`src/rtl/led_pkg.sv`:
```
// Shared constants and types for the LED level meter: display modes, peak FSM states
// and a counter-width helper. No logic, no latency, no flow control.
package led_pkg;

  localparam logic [1:0] MODE_BAR      = 2'b00;
  localparam logic [1:0] MODE_DOT      = 2'b01;
  localparam logic [1:0] MODE_BAR_PEAK = 2'b10;
  localparam logic [1:0] MODE_BLANK    = 2'b11;

  typedef enum logic [1:0] {
    TRACK = 2'd0,
    HOLD  = 2'd1,
    FALL  = 2'd2
  } peak_state_t;

  function automatic int cnt_w(input int n);
    return (n > 1) ? $clog2(n) : 1;
  endfunction

endpackage

```
`src/rtl/therm_decode.sv`:
```
// Level code to thermometer: bit i set for every i <= level. Purely combinational,
// zero latency, no flow control.
module therm_decode #(
  parameter int LEVEL_W = 4
) (
  input  logic [LEVEL_W-1:0]      level,
  output logic [(2**LEVEL_W)-1:0] therm
);

  localparam int N_LED = 2**LEVEL_W;

  always_comb begin
    therm = '0;
    for (int i = 0; i < N_LED; i++) begin
      therm[i] = (LEVEL_W'(i) <= level);
    end
  end

endmodule

```
`src/rtl/led_bar_meter.sv`:
```
// N-LED level meter with instant attack, timed release, peak-hold marker and display modes.
// led is registered one cycle behind disp/peak/mode; freeze stalls every register, rst overrides it.
module led_bar_meter
  import led_pkg::*;
#(
  parameter int LEVEL_W      = 4,
  parameter int HOLD_CYCLES  = 50_000_000,
  parameter int DECAY_CYCLES = 5_000_000
) (
  input  logic                    clk,
  input  logic                    rst,
  input  logic                    in_valid,
  input  logic [LEVEL_W-1:0]      level,
  input  logic [1:0]              mode,
  input  logic                    freeze,
  output logic [(2**LEVEL_W)-1:0] led,
  output logic [LEVEL_W-1:0]      peak
);

  localparam int N_LED = 2**LEVEL_W;
  localparam int HCW   = cnt_w(HOLD_CYCLES);
  localparam int DCW   = cnt_w(DECAY_CYCLES);

  logic [LEVEL_W-1:0] disp_q, disp_d, tgt_q, tgt_d, peak_q, peak_d;
  logic [DCW-1:0]     dcnt_q, dcnt_d, pcnt_q, pcnt_d;
  logic [HCW-1:0]     hcnt_q, hcnt_d;
  peak_state_t        state_q, state_d;
  logic [N_LED-1:0]   led_q, led_d;
  logic [N_LED-1:0]   bar_therm, peak_therm, bar_onehot, peak_onehot;

  therm_decode #(.LEVEL_W(LEVEL_W)) u_bar_therm (
    .level (disp_q),
    .therm (bar_therm)
  );

  therm_decode #(.LEVEL_W(LEVEL_W)) u_peak_therm (
    .level (peak_q),
    .therm (peak_therm)
  );

  // The top set bit of a thermometer is the only bit whose upper neighbour is clear.
  assign bar_onehot  = bar_therm  & ~(bar_therm  >> 1);
  assign peak_onehot = peak_therm & ~(peak_therm >> 1);

  always_comb begin
    tgt_d  = tgt_q;
    disp_d = disp_q;
    dcnt_d = dcnt_q;
    if (in_valid) tgt_d = level;

    // Release compares against the incoming target so a fresh sample is never undershot.
    if (in_valid && (level > disp_q)) begin
      disp_d = level;
      dcnt_d = '0;
    end else if (disp_q > tgt_d) begin
      if (dcnt_q == DCW'(DECAY_CYCLES - 1)) begin
        disp_d = disp_q - 1'b1;
        dcnt_d = '0;
      end else begin
        dcnt_d = dcnt_q + 1'b1;
      end
    end else begin
      dcnt_d = '0;
    end
  end

  always_comb begin
    state_d = state_q;
    peak_d  = peak_q;
    hcnt_d  = hcnt_q;
    pcnt_d  = pcnt_q;
    if (disp_d > peak_q) begin
      peak_d  = disp_d;
      hcnt_d  = '0;
      pcnt_d  = '0;
      state_d = HOLD;
    end else begin
      case (state_q)
        TRACK: peak_d = disp_d;
        HOLD: begin
          if (hcnt_q == HCW'(HOLD_CYCLES - 1)) begin
            hcnt_d  = '0;
            pcnt_d  = '0;
            state_d = FALL;
          end else begin
            hcnt_d = hcnt_q + 1'b1;
          end
        end
        FALL: begin
          if (peak_q == disp_d) begin
            pcnt_d  = '0;
            state_d = TRACK;
          end else if (pcnt_q == DCW'(DECAY_CYCLES - 1)) begin
            peak_d = peak_q - 1'b1;
            pcnt_d = '0;
          end else begin
            pcnt_d = pcnt_q + 1'b1;
          end
        end
        default: state_d = TRACK;
      endcase
    end
  end

  always_comb begin
    led_d = '0;
    case (mode)
      MODE_BAR:      led_d = bar_therm;
      MODE_DOT:      led_d = bar_onehot;
      MODE_BAR_PEAK: led_d = bar_therm | peak_onehot;
      default:       led_d = '0;
    endcase
  end

  always_ff @(posedge clk) begin
    if (rst) begin
      disp_q  <= '0;
      tgt_q   <= '0;
      peak_q  <= '0;
      dcnt_q  <= '0;
      pcnt_q  <= '0;
      hcnt_q  <= '0;
      state_q <= TRACK;
      led_q   <= N_LED'(1);
    end else if (!freeze) begin
      disp_q  <= disp_d;
      tgt_q   <= tgt_d;
      peak_q  <= peak_d;
      dcnt_q  <= dcnt_d;
      pcnt_q  <= pcnt_d;
      hcnt_q  <= hcnt_d;
      state_q <= state_d;
      led_q   <= led_d;
    end
  end

  assign led  = led_q;
  assign peak = peak_q;

endmodule
```
`config.mk`:
```
export PLATFORM = ihp-sg13g2
export DESIGN_NAME = led_bar_meter
export DESIGN_NICKNAME = d
export VERILOG_FILES = /design/src/rtl/led_pkg.sv /design/src/rtl/therm_decode.sv /design/src/rtl/led_bar_meter.sv
export SDC_FILE = /design/constraint.sdc
export NUM_CORES = 1
export LEC_CHECK = 0
export ABC_CLOCK_PERIOD_IN_PS = 3200
export BUFFER_PORTS_ARGS = -buffer_cell sg13g2_buf_2
export CAP_MARGIN = 0
export CELL_PAD_IN_SITES_DETAIL_PLACEMENT = 0
export CELL_PAD_IN_SITES_GLOBAL_PLACEMENT = 1
export CORE_AREA = 18 18 274 175
export CTS_CLUSTER_DIAMETER = 30
export CTS_CLUSTER_SIZE = 8
export DETAILED_ROUTE_END_ITERATION = 7
export DIE_AREA = 0 0 292 193
export PLACE_DENSITY_LB_ADDON = 0.1
export SKIP_CTS_REPAIR_TIMING = 1
export SYNTH_ARGS = -nofsm -noshare
export SYNTH_HDL_FRONTEND = slang
export SYNTH_SLANG_ARGS = --single-unit
```
`constraint.sdc`:
```
create_clock -name clk -period 3.2 [get_ports clk]
set_input_delay 0.32 -clock clk [delete_from_list [all_inputs] [get_ports clk]]
set_output_delay 0.32 -clock clk [all_outputs]
set_load 0.03 [all_outputs]
```
* Word level (Yosys, flattened, before mapping)
Index checks and enable logic that the tools add are counted.
Cells by class: multiplexer cells 24, equal/unequal tests 13, bitwise logic cells 6, add/subtract/negate cells 5, reductions and logical operators 10, magnitude comparators 33
Operators by type and width (count):
- 23-bit two-way mux | 7
- 26-bit two-way mux | 3
- 4-bit <= comparator (first input constant) | 16
- 16-bit one-hot mux with 3 select lines | 1
- 23-bit by 1-bit adder with 23-bit output (second input constant) | 2
- 23-bit == test (second input constant) | 2
- 23-bit one-hot mux with 2 select lines | 1
- 16-bit bitwise AND | 2
- 3-bit by 4-bit <= comparator with 1-bit output (first input constant) | 8
- 15-bit NOT with 16-bit output | 2
- 4-bit two-way mux | 7
- 26-bit by 1-bit adder with 26-bit output (second input constant) | 1
- 26-bit == test (second input constant) | 1
- 2-bit by 4-bit <= comparator with 1-bit output (first input constant) | 4
- 16-bit OR | 1
- 4-bit greater-than comparator | 3
- 3-bit != test (second input constant) | 4
- 1-bit by 4-bit <= comparator with 1-bit output (first input constant) | 2
- 4-bit one-hot mux with 2 select lines | 1
- 4-bit AND reduction | 2
- 4-bit by 1-bit subtractor with 4-bit output (second input constant) | 2
- 2-bit two-way mux | 3
- 2-bit one-hot mux with 3 select lines | 1
- 3-bit nonzero test | 2
- other kinds (10) | 13
Word-level totals: flip-flop bits (word level) 102, input port bits 10, output and inout port bits 20, logic and storage cells 99

* Depth between registers and ports, before layout
Gate-level depths: netlist (run 1).
depth after elaboration 8, gate-level depth with buffers 19, depth with buffers taken out 12

* By module
A second synthesis (run 1) with hierarchy kept.
Unflattened totals: cells, all modules 893, area, all modules 12631.2 µm²
Modules (own cells, without submodules):
- led_bar_meter | area each 12159.5 µm², sequential area each 4996.9 µm², times used 1, cells an instance 839
- therm_decode | area each 235.9 µm², sequential area each 0.0 µm², times used 2, cells an instance 27

* Least setup slack after synthesis (run 1)
OpenSTA, ideal clock, no wires.
path kind input -> register, start point input port in_valid, end point register hcnt_q[18], cell stages on the path 16, arrival 2.324 ns, slack 0.753 ns, setup time 0.123 ns, path buffers 4, path through mux2_1 > buf_4 > and2_1 > a21o_1 > o21ai_1 > buf_8 > nand3_1 > a221oi_1 > nand4_1 > nand3b_1 > buf_4 > a21o_2 > buf_8 > o21ai_1 > or4_1 > o21ai_1
On the way: word-level cells in the longest chain between the ends 7, elaborated cells between the ends (all ways) 9, those cells by class order compare: 2; mux: 4; reduce/logical: 3
RTL lines:
- start, declared | line led_bar_meter.sv:12 | input logic in_valid,
- 4-bit two-way mux | line led_bar_meter.sv:49 | if (in_valid) tgt_d = level;
- 4-bit greater-than comparator | line led_bar_meter.sv:55 | end else if (disp_q > tgt_d) begin
- 4-bit two-way mux | line led_bar_meter.sv:55
- 4-bit two-way mux (*) | line led_bar_meter.sv:52 | if (in_valid && (level > disp_q)) begin
- 4-bit greater-than comparator (*) | line led_bar_meter.sv:72 | if (disp_d > peak_q) begin
- 2-bit nonzero test (no line)
- 2-bit AND reduction (no line)
- end signal, assigned | line led_bar_meter.sv:131 | hcnt_q <= hcnt_d;
- end, declared | line led_bar_meter.sv:26 | logic [HCW-1:0] hcnt_q, hcnt_d;
Mark *: on every way between the ends. The rest lies on a longest branch, timed or not. A chain may end at the register's enable or synchronous reset.

* Final worst setup path (run 1)
start point register dcnt_q[0], end point register hcnt_q[9]
On the way: word-level cells in the longest chain between the ends 7, elaborated cells between the ends (all ways) 8, those cells by class order compare: 1; eq/ne: 1; mux: 4; reduce/logical: 2
RTL lines:
- start, declared | line led_bar_meter.sv:25 | logic [DCW-1:0] dcnt_q, dcnt_d, pcnt_q, pcnt_d;
- start signal, assigned | line led_bar_meter.sv:129 | dcnt_q <= dcnt_d;
- 23-bit == test (*) | line led_bar_meter.sv:56 | if (dcnt_q == DCW'(DECAY_CYCLES - 1)) begin
- 4-bit two-way mux (*) | line led_bar_meter.sv:56
- 4-bit two-way mux (*) | line led_bar_meter.sv:55
- 4-bit two-way mux (*) | line led_bar_meter.sv:52
- 4-bit greater-than comparator (*) | line led_bar_meter.sv:72
- 2-bit nonzero test (no line)
- 2-bit AND reduction (no line)
Marks and branches as above.

==> results of run 1 <==
cell usage after synthesis (13+ instances only):
library cell    n  area share, %
nand2_1        67            3.9
o21ai_1       119            8.7
and3_1         13            1.3
a22oi_1        19            1.7
nor2b_1        27            2.0
nand2b_1       17            1.2
nand4_1        22            1.9
and2_1         23            1.7
buf_2          13           0.95
nor4_1         13            1.1
nand3_1        32            2.3
nor3_1         37            2.7
nor2_1        127            7.4
inv_1          35            1.5
buf_1          62            3.6
a221oi_1       13            1.5
dfrbpq_1      102             40
a21oi_1        66            4.8
power by group through the flow:
stage | registers (mW) | logic (mW) | clock network (mW)
6_report | 1.77 | 0.384 | 1.18
5_1_grt | 1.78 | 0.433 | 1.27
4_1_cts | 1.78 | 0.384 | 1.22
3_5_place_dp | 1.79 | 0.382 | 0
3_3_place_gp | 1.79 | 0.387 | 0
2_1_floorplan | 1.79 | 0.294 | 0
tightest hold or removal path: cells and delay by family:
kind,cells,cell delay (ps)
buffers and inverters,1,70
AOI/OAI and AO/OA,1,50
and+or+nand+nor,1,30
registers in the layout (all words and copies together), names as in the netlist:
name,flops
state_q,2
tgt_q,4
dcnt_q,23
disp_q,4
peak,4
hcnt_q,26
pcnt_q,23
led,16
cell type report:
type,instances,area (um^2),area share (%)
clock buffers,17,749,5.36
flip-flops and latches,102,5000,35.7
multi-input cells,676,6400,45.8
clock inverters,10,54.4,0.389
tie cells,102,740,5.29
inverters,35,191,1.36
repair buffers,104,851,6.09
layer usage:
layer / part of all wire, % / global-route usage [%]
Metal2: 41 / 12.0
Metal3: 58 / 13.8
Metal4: 0.50 / 0.00782
Metal5: 0 / 0
logic make-up after synthesis:
kind of cell	count (synthesis)
flops	102
other cells	1
xor+xnor	12
compound gates	229
buf+inv	126
simple gates	423
mux	12
through the flow:
stage          power (mW)  setup slack (ps)
6_report             3.34               348
5_1_grt              3.48              70.9
4_1_cts              3.37               257
2_1_floorplan        2.09               753
3_5_place_dp         2.17               248
3_3_place_gp         2.18               325
worst paths after layout:
kind / slack (ps) / start / to
max: 350 / dcnt_q[0]$_SDFFE_PP0N_ / hcnt_q[9]$_SDFFE_PP0P_
min: 210 / level[3] / tgt_q[3]$_SDFFE_PP0N_
max reg2reg: 350 / dcnt_q[0]$_SDFFE_PP0N_ / hcnt_q[9]$_SDFFE_PP0P_
min reg2reg: 290 / pcnt_q[3]$_SDFFE_PP0P_ / pcnt_q[3]$_SDFFE_PP0P_
==> impl_metrics.ini, run 1 <==
[status]
outcome = complete, but fails checks
violations = fanout limit

[worst_setup_path]
timing.critical_path.mode_cell = buf_1
worstSetupPathType = flop to flop
cp.required_ps = 3380
worst-path-buf-inv = 4
cp_num_cells = 15
crit_family = simple AND/OR/NAND/NOR gates
crit_path_start_kind = flop
worstPathArrival_ps = 3030
cp_cell_sequence = and3_1, nand4_1, buf_4, buf_1, nor3_2, nand3_1, a221oi_1, nand4_1, nand3b_1, buf_1, a21oi_2, o21ai_1, buf_1, or3_1, a21oi_1
max_stage_delay_ps = 270
slowest_stage = a221oi_1
worst_setup_path_end_kind = flop
worst-path-max-fanout = 8
rr_worst_depth = 15

[clocking]
cts_num_sinks = 102
root_buffer = buf_8
htreeDepth = 4
cts_tree = done
clkLatencyLatePin_ps = 310
clk_transition_reported_paths_ps = 30
cts_buffer_depth = 2
numCtsBuffers = 17

[floorplan]
ios = 30
core-area_um2 = 39600
start_util_pct = 31.5
fp.dieW_um = 292
dieArea_um2 = 56400
taps = 0
fp-row-count = 41
chipHeight_um = 193

[sta]
hold_violations = 0
timing.hold.ws_ps = 207
max_slew_margin_pct = 85.0
final.setup.tns_ps = 0
fmax_ghz = 0.351
tightest_slew_ps = 377
final_max_slew_viol_count = 0
setup_viol = 0
period_needed_ps = 2850
period_share_pct = 89.1
finalClockSkew_ps = 6.31
rsz0062_at_grt = false
drv_fanout = 1

[power_and_ir_drop]
power.internal_mw = 2.63
leakage_nw = 1630
powerDensity_nw_per_um2 = 239
vdd_drop_max_mv = 3.76
switchingPower_uw = 704
pwr-share-comb_pct = 11.5
p_clk_share_pct = 35.3
p_seq_share_pct = 53.2
swShare_pct = 21.1

[drt]
vias = 6248
wl_per_cell_um = 25.5
drc = 0
wl_metal2_um = 11000
wl_metal4_um = 134
wl_um = 26700
drt_iter0_markers = 169
firstDrtPassIters = 4
ant_nets = 0
viasPerCell = 5.97
wl_metal3_um = 15500

[global_routing]
grt_max_degree = 17
grt_pass1_wl_um = 42600
grt_antenna_before_repair = 0
grt_overflow_total = 0
grt_usage_pct = 6.54
grt_pass1_vias = 6806

[synthesis]
syn-cell-area_um2 = 12500
avgSynthCellArea_um2 = 13.8
ys.flop_type = dfrbpq_1
synth-compound-area-share_pct = 17.9
ys_seq_area_share_pct = 40.1
synth_comb_area_leader = simple AND/OR/NAND/NOR gates
synth-simple-area-share_pct = 30.3
synth_cells = 905
ys.warnings.count = 1
synth-xor-area-share_pct = 1.40
ys_ff_latch = 102
synthMuxAreaShare_pct = 1.75
synthDistinctLibCells = 37

[place]
io_buffer_count = 29
dp.cells = 1018
hpwl_um = 20800
place_congestion = 0.479
place_area_um2 = 13200

[final_layout]
finalInstanceArea_um2 = 14000
mostFrequentLayoutCells = nor2_1 (127), o21ai_1 (119), dfrbpq_1 (102), tiehi (102), buf_1 (70)
layout-drive-gt1-share_pct = 5.93
layoutNonFillerInstCount = 1046
layout.cells.most_common = nor2_1
n_fill_cell = 2679
final_util_pct = 35.3
synthToLayoutAreaGrowth_pct = 12.2
fin_nets = 1048
antennaDiodeCount = 0

[hold_path]
hold_depth = 3
hold_class = input port to flop

[flow_run]
maxCapViolCount = 0
(Power assumes the default switching activity.)
==> inputs of run 2 (changes only) <==
--- a/config.mk
+++ b/config.mk
@@ -5,16 +5,16 @@
 export SDC_FILE = /design/constraint.sdc
 export NUM_CORES = 1
 export LEC_CHECK = 0
-export ABC_CLOCK_PERIOD_IN_PS = 3200
+export ABC_AREA = 1
 export BUFFER_PORTS_ARGS = -buffer_cell sg13g2_buf_2
 export CAP_MARGIN = 0
 export CELL_PAD_IN_SITES_DETAIL_PLACEMENT = 0
 export CELL_PAD_IN_SITES_GLOBAL_PLACEMENT = 1
-export CORE_AREA = 18 18 274 175
+export CORE_AREA = 18 18 270 173
 export CTS_CLUSTER_DIAMETER = 30
 export CTS_CLUSTER_SIZE = 8
 export DETAILED_ROUTE_END_ITERATION = 7
-export DIE_AREA = 0 0 292 193
+export DIE_AREA = 0 0 288 191
 export PLACE_DENSITY_LB_ADDON = 0.1
 export SKIP_CTS_REPAIR_TIMING = 1
 export SYNTH_ARGS = -nofsm -noshare
==> run 2 against run 1 <==
The flow still finishes with violations (fanout limit). Power increased by 6.5%. Synthesized cell count increased by 5.5%. Synthesized area decreased by 3.3%. Die area decreased by 2.4%. Cell area decreased by 1.7%. Clock-buffer cell count unchanged. Combinational power increased by 33%. Register-to-register slack improved by 270 ps. Critical path type unchanged.
==> impl_metrics.ini, run 2 <==
[sta]
final.setup.tns_ps = 0
setup_viol = 0
max_slew_margin_pct = 79.6
fmax_ghz = 0.387
final_max_slew_viol_count = 0
drv_fanout = 1
rsz0062_at_grt = false
period_share_pct = 80.8
period_needed_ps = 2590
finalClockSkew_ps = 4.77
hold_violations = 0
tightest_slew_ps = 511

[status]
violations = fanout limit
outcome = complete, but fails checks

[drt]
wl_metal2_um = 10800
ant_nets = 0
wl_metal3_um = 13900
viasPerCell = 5.48
topRoutingLayerUsed = Metal5
drt_iter0_markers = 223
firstDrtPassIters = 4
wl_metal4_um = 107
vias = 6099
wl_um = 24900
drc = 0
wl_per_cell_um = 22.4

[final_layout]
synthToLayoutAreaGrowth_pct = 14.0
largest_reg_flops = 26
layout.cells.most_common = nand2_1
mostFrequentLayoutCells = nand2_1 (204), nor2_1 (120), inv_1 (112)
layout-drive-gt1-share_pct = 8.45
n_fill_cell = 2575
regMostFlops = hcnt_q
fin_nets = 1114
antennaDiodeCount = 0
final_util_pct = 36.1
reg_top3 = hcnt_q: 26 flops, dcnt_q: 23 flops, pcnt_q: 23 flops

[floorplan]
taps = 0
start_util_pct = 31.7
chipHeight_um = 191
fp.dieW_um = 288
ios = 30
fp-row-count = 40
dieArea_um2 = 55000
core-area_um2 = 38000

[worst_setup_path]
crit_path_start_kind = flop
timing.critical_path.mode_cell = nand2_1
worstSetupPathType = flop to flop
crit_family = simple AND/OR/NAND/NOR gates
worstPathArrival_ps = 2770
max_stage_delay_ps = 330
worst_setup_path_end_kind = flop
cp.required_ps = 3380
slowest_stage = nand3_1
worst-path-max-fanout = 6
cp_cell_sequence = nand2_2, nor2_2, nand4_1, inv_2, nand3b_1, nor3_1, nor2_1, nand2_2, nand3_1, o21ai_1, nand2_1, nand2_1, nand2_2, nand3_1, nand3_1, buf_1, nand2_1, nand2_1, nor2b_1
worst-path-buf-inv = 2

[power_and_ir_drop]
p_clk_share_pct = 33.1
power.internal_mw = 2.74
pwr-share-comb_pct = 14.4
powerDensity_nw_per_um2 = 259
p_seq_share_pct = 52.5
swShare_pct = 22.7
leakage_nw = 1550
vdd_drop_max_mv = 8.80
total_power_mw = 3.55
switchingPower_uw = 807

[clocking]
htreeDepth = 4
cts_buffer_depth = 2
root_buffer = buf_8
clkLatencyLatePin_ps = 310
cts_tree = done
clk_transition_reported_paths_ps = 30
numCtsBuffers = 17
cts_num_sinks = 102

[synthesis]
syn-cell-area_um2 = 12100
avgSynthCellArea_um2 = 12.6
yosysTopAreaCell = dfrbpq_1
synth_common_cells = nand2_1 (204), nor2_1 (120), dfrbpq_1 (102), inv_1 (102), nand3_1 (78)
yosysMostFrequentCell = nand2_1
synthTopCellsByArea = dfrbpq_1 (41%), nand2_1 (12%), nor2_1 (7.2%)
ys.flop_type = dfrbpq_1
ys_seq_area_share_pct = 41.5
ys_ff_latch = 102
yosys.area.top_type_share_pct = 41.5
synthDistinctLibCells = 35
synth_cells = 955
ys.warnings.count = 1

[flow_run]
maxCapViolCount = 0

[global_routing]
grt_pass1_wl_um = 40500
grt_usage_pct = 6.25
grt_max_degree = 17
grt_overflow_total = 0
grt_pass1_vias = 6686
grt_antenna_before_repair = 0

[hold_path]
hold_class = input port to flop

[place]
place_congestion = 0.461
hpwl_um = 19200
io_buffer_count = 29
-- run 2: changes by cell type after synthesis, sizes merged, moves of 9 or more --
cell and delta:
or3 -12, inv +74, a22oi -12, nor4 -11
and3 -13, o21ai -65, and4 -10, a221oi -9
nand3 +46, nand2 +155, mux2 -12, buf -47
and2 -20
-- run 2: kinds of logic (layout without fill, tap and decap cells) --
kind of cell | count (synthesis) | in the layout | share of synthesized area, %
simple gates | 546 | 546 | 37.4
buf+inv | 153 | 209 | 8.67
compound gates | 142 | 142 | 11.1
flops | 102 | 102 | 41.5
xor+xnor | 11 | 11 | 1.32
other cells | 1 | 102 | 0.0602
-- run 2: per-stage QoR --
| stage | area [um^2] | cells | hold slack (ps) | setup slack (ps) |
|---|---|---|---|---|
| 2_1_floorplan | 12800 | 1056 | 268 | 1240 |
| 3_3_place_gp | 12900 | 1085 | 286 | 511 |
| 3_5_place_dp | 12900 | 1085 | 288 | 487 |
| 4_1_cts | 13700 | 1112 | 246 | 587 |
| 5_1_grt | 13700 | 1112 | 255 | 184 |
| 6_report | 13700 | 1112 | 247 | 613 |
-- run 2: cell type report --
class,instances,area (um^2),share of cell area [%]
timing repair buffer,73,584,4.25
clock inverter,10,54.4,0.396
tie,102,740,5.39
clock buffer,17,749,5.45
sequential,102,5000,36.4
inverter,109,613,4.46
multi-input combinational,699,6000,43.7
-- run 2: tightest hold or removal path: stages --
cell	delay, ps
buf_2	60
inv_1	50
o21ai_1	40
nor2_1	40
-- run 2: power by group through the flow --
stage	clock network (mW)	registers, mW	logic, mW
6_report	1.18	1.87	0.512
5_1_grt	1.26	1.87	0.587
4_1_cts	1.21	1.87	0.515
3_5_place_dp	0	1.88	0.511
3_3_place_gp	0	1.88	0.519
2_1_floorplan	0	1.88	0.396
-- run 2: routing by layer --
metal | GRT usage, % | vias to the layer above
Metal4 | 0 | 4
Metal2 | 12.0 | 2685
Metal3 | 12.8 | 45
Metal1 | - | 3365
Metal5 | 0 | -
-- run 2: worst paths after layout --
check                         startpoint                      end  slack, ps  depth (start not counted)
hold / removal                       rst   dcnt_q[1]$_SDFFE_PP0N_        250                          4
hold reg to reg   hcnt_q[4]$_SDFFE_PP0P_   hcnt_q[4]$_SDFFE_PP0P_        290                          2
setup reg to reg  dcnt_q[0]$_SDFFE_PP0N_  pcnt_q[14]$_SDFFE_PP0P_        610                         19
setup / recovery  dcnt_q[0]$_SDFFE_PP0N_  pcnt_q[14]$_SDFFE_PP0P_        610                         19
==> inputs of run 3 (changes only) <==
--- a/config.mk
+++ b/config.mk
@@ -5,16 +5,16 @@
 export SDC_FILE = /design/constraint.sdc
 export NUM_CORES = 1
 export LEC_CHECK = 0
-export ABC_AREA = 1
+export ABC_AREA = 0
 export BUFFER_PORTS_ARGS = -buffer_cell sg13g2_buf_2
 export CAP_MARGIN = 0
 export CELL_PAD_IN_SITES_DETAIL_PLACEMENT = 0
 export CELL_PAD_IN_SITES_GLOBAL_PLACEMENT = 1
-export CORE_AREA = 18 18 270 173
+export CORE_AREA = 18 18 274 175
 export CTS_CLUSTER_DIAMETER = 30
 export CTS_CLUSTER_SIZE = 8
 export DETAILED_ROUTE_END_ITERATION = 7
-export DIE_AREA = 0 0 288 191
+export DIE_AREA = 0 0 292 193
 export PLACE_DENSITY_LB_ADDON = 0.1
 export SKIP_CTS_REPAIR_TIMING = 1
 export SYNTH_ARGS = -nofsm -noshare
==> constraint.sdc (replaced) <==
create_clock -name clk -period 2.5 [get_ports clk]
set_input_delay 0.25 -clock clk [delete_from_list [all_inputs] [get_ports clk]]
set_output_delay 0.25 -clock clk [all_outputs]
set_load 0.03 [all_outputs]
==> run 3 against run 2 <==
The flow still finishes with violations (fanout limit). Largest cell class unchanged. Fmax increased by 8.7%. First-iteration DRC count rose by 22%. Critical endpoint is now peak[2]$_SDFFE_PP0P_. Clock power up 27%.
==> impl_metrics.ini, run 3 (same netlist as run 1, synthesis figures left out) <==
[status]
outcome = complete, but fails checks
violations = fanout limit

[power_and_ir_drop]
powerDensity_nw_per_um2 = 295
power.internal_mw = 3.43
swShare_pct = 21.1
switchingPower_uw = 919
total_power_mw = 4.35
vdd_drop_max_mv = 4.57
p_seq_share_pct = 52.2
leakage_nw = 1600
pwr-share-comb_pct = 13.3
p_clk_share_pct = 34.5

[sta]
final_max_slew_viol_count = 0
drv_fanout = 1
hold_violations = 0
period_share_pct = 95.2
setup_viol = 0
tightest_slew_ps = 333
postLayoutSetupSlackWorst_ps = 121
period_needed_ps = 2380
finalClockSkew_ps = 3.82
max_slew_margin_pct = 86.7
rsz0062_at_grt = true
timing.hold.ws_ps = 138
fmax_ghz = 0.420

[drt]
drt_iter0_markers = 272
drc = 0
firstDrtPassIters = 4
wl_per_cell_um = 24.3
ant_nets = 0
wl_um = 27100
vias = 6467
viasPerCell = 5.80

[final_layout]
regMostFlops = hcnt_q
finalInstanceArea_um2 = 14800
mostFrequentLayoutCells = nor2_1 (124), o21ai_1 (119), buf_1 (109)
final_util_pct = 37.3
reg_top3 = hcnt_q: 26 flops, dcnt_q: 23 flops, pcnt_q: 23 flops
largest_reg_flops = 26
antennaDiodeCount = 0
n_fill_cell = 2634
fin_nets = 1117
layout.cells.most_common = nor2_1
layout-drive-gt1-share_pct = 10.3
synthToLayoutAreaGrowth_pct = 18.5

[worst_setup_path]
worstSetupPathType = flop to flop
worst-path-max-fanout = 5
worst_setup_path_end_kind = flop
crit_path_start_kind = flop
cp.required_ps = 2670
worstPathArrival_ps = 2550

[floorplan]
ios = 30
fp.dieW_um = 292
core-area_um2 = 39600
start_util_pct = 31.5
taps = 0
chipHeight_um = 193
dieArea_um2 = 56400
fp-row-count = 41

[place]
io_buffer_count = 29
place_area_um2 = 13700
hpwl_um = 21300
dp_slack_ps = -56.1
place_congestion = 0.476

[clocking]
htreeDepth = 4
cts_buffer_depth = 2
numCtsBuffers = 17
cts_num_sinks = 102
cts_tree = done
clkLatencyLatePin_ps = 300
root_buffer = buf_8
clk_transition_reported_paths_ps = 30

[global_routing]
grt_antenna_before_repair = 0
grt_usage_pct = 6.50
grt_max_degree = 17
grt_pass1_wl_um = 42600
grt_pass1_vias = 6792
grt_overflow_total = 0

[hold_path]
hold_class = input port to flop

[flow_run]
maxCapViolCount = 0
run 3: layout make-up:
type                       count  area [um^2]  share of cell area (%)
tie                          102          740                    5.01
sequential                   102         5010                    33.9
inverter                      35          192                    1.30
timing repair buffer         173         1520                    10.3
clock inverter                10         54.4                   0.369
multi-input combinational    676         6490                    44.0
clock buffer                  17          749                    5.08
run 3: through the flow:
step / std cells / TNS [ps]
after floorplan: 1006 / 0
after global placement: 1075 / -59.6
after detailed placement: 1075 / -1010
after CTS: 1102 / -991
after global routing: 1115 / -449
final: 1115 / 0
run 3: metal layers:
metal	vias up	global-route usage, %	wire, um
Metal5	-	0	13
Metal2	2913	12.2	11500
Metal1	3502	-	-
Metal3	47	13.5	15300
Metal4	5	0	231
run 3: path summary, 6_finish.rpt:
| check | from | end | slack [ps] | depth (start not counted) |
|---|---|---|---|---|
| setup / recovery | dcnt_q[2]$_SDFFE_PP0N_ | peak[2]$_SDFFE_PP0P_ | 120 | 16 |
| hold / removal | rst | led[5]$_SDFFE_PP0N_ | 140 | 2 |
| setup reg to reg | dcnt_q[2]$_SDFFE_PP0N_ | peak[2]$_SDFFE_PP0P_ | 120 | 16 |
| hold reg to reg | pcnt_q[3]$_SDFFE_PP0P_ | pcnt_q[3]$_SDFFE_PP0P_ | 290 | 1 |
run 3: worst max-delay path, cell delays in order, from the launching register on:
cell and delay (ps):
dfrbpq_2 200, and3_1 130, nand4_1 140, buf_4 130
or4_1 240, nor4_2 160, o21ai_1 120, and4_1 140
o21ai_1 100, nand3b_1 150, buf_2 120, a21oi_2 110
buf_2 120, a221oi_1 80, buf_2 130, a21o_1 120
a21oi_1 60
run 3: power by group through the flow:
stage	registers, mW	clock network (mW)	logic (mW)
after floorplan	2.29	0	0.376
after global placement	2.29	0	0.550
after CTS	2.27	1.55	0.548
after detailed placement	2.29	0	0.545
final	2.27	1.50	0.578
after global routing	2.27	1.62	0.647
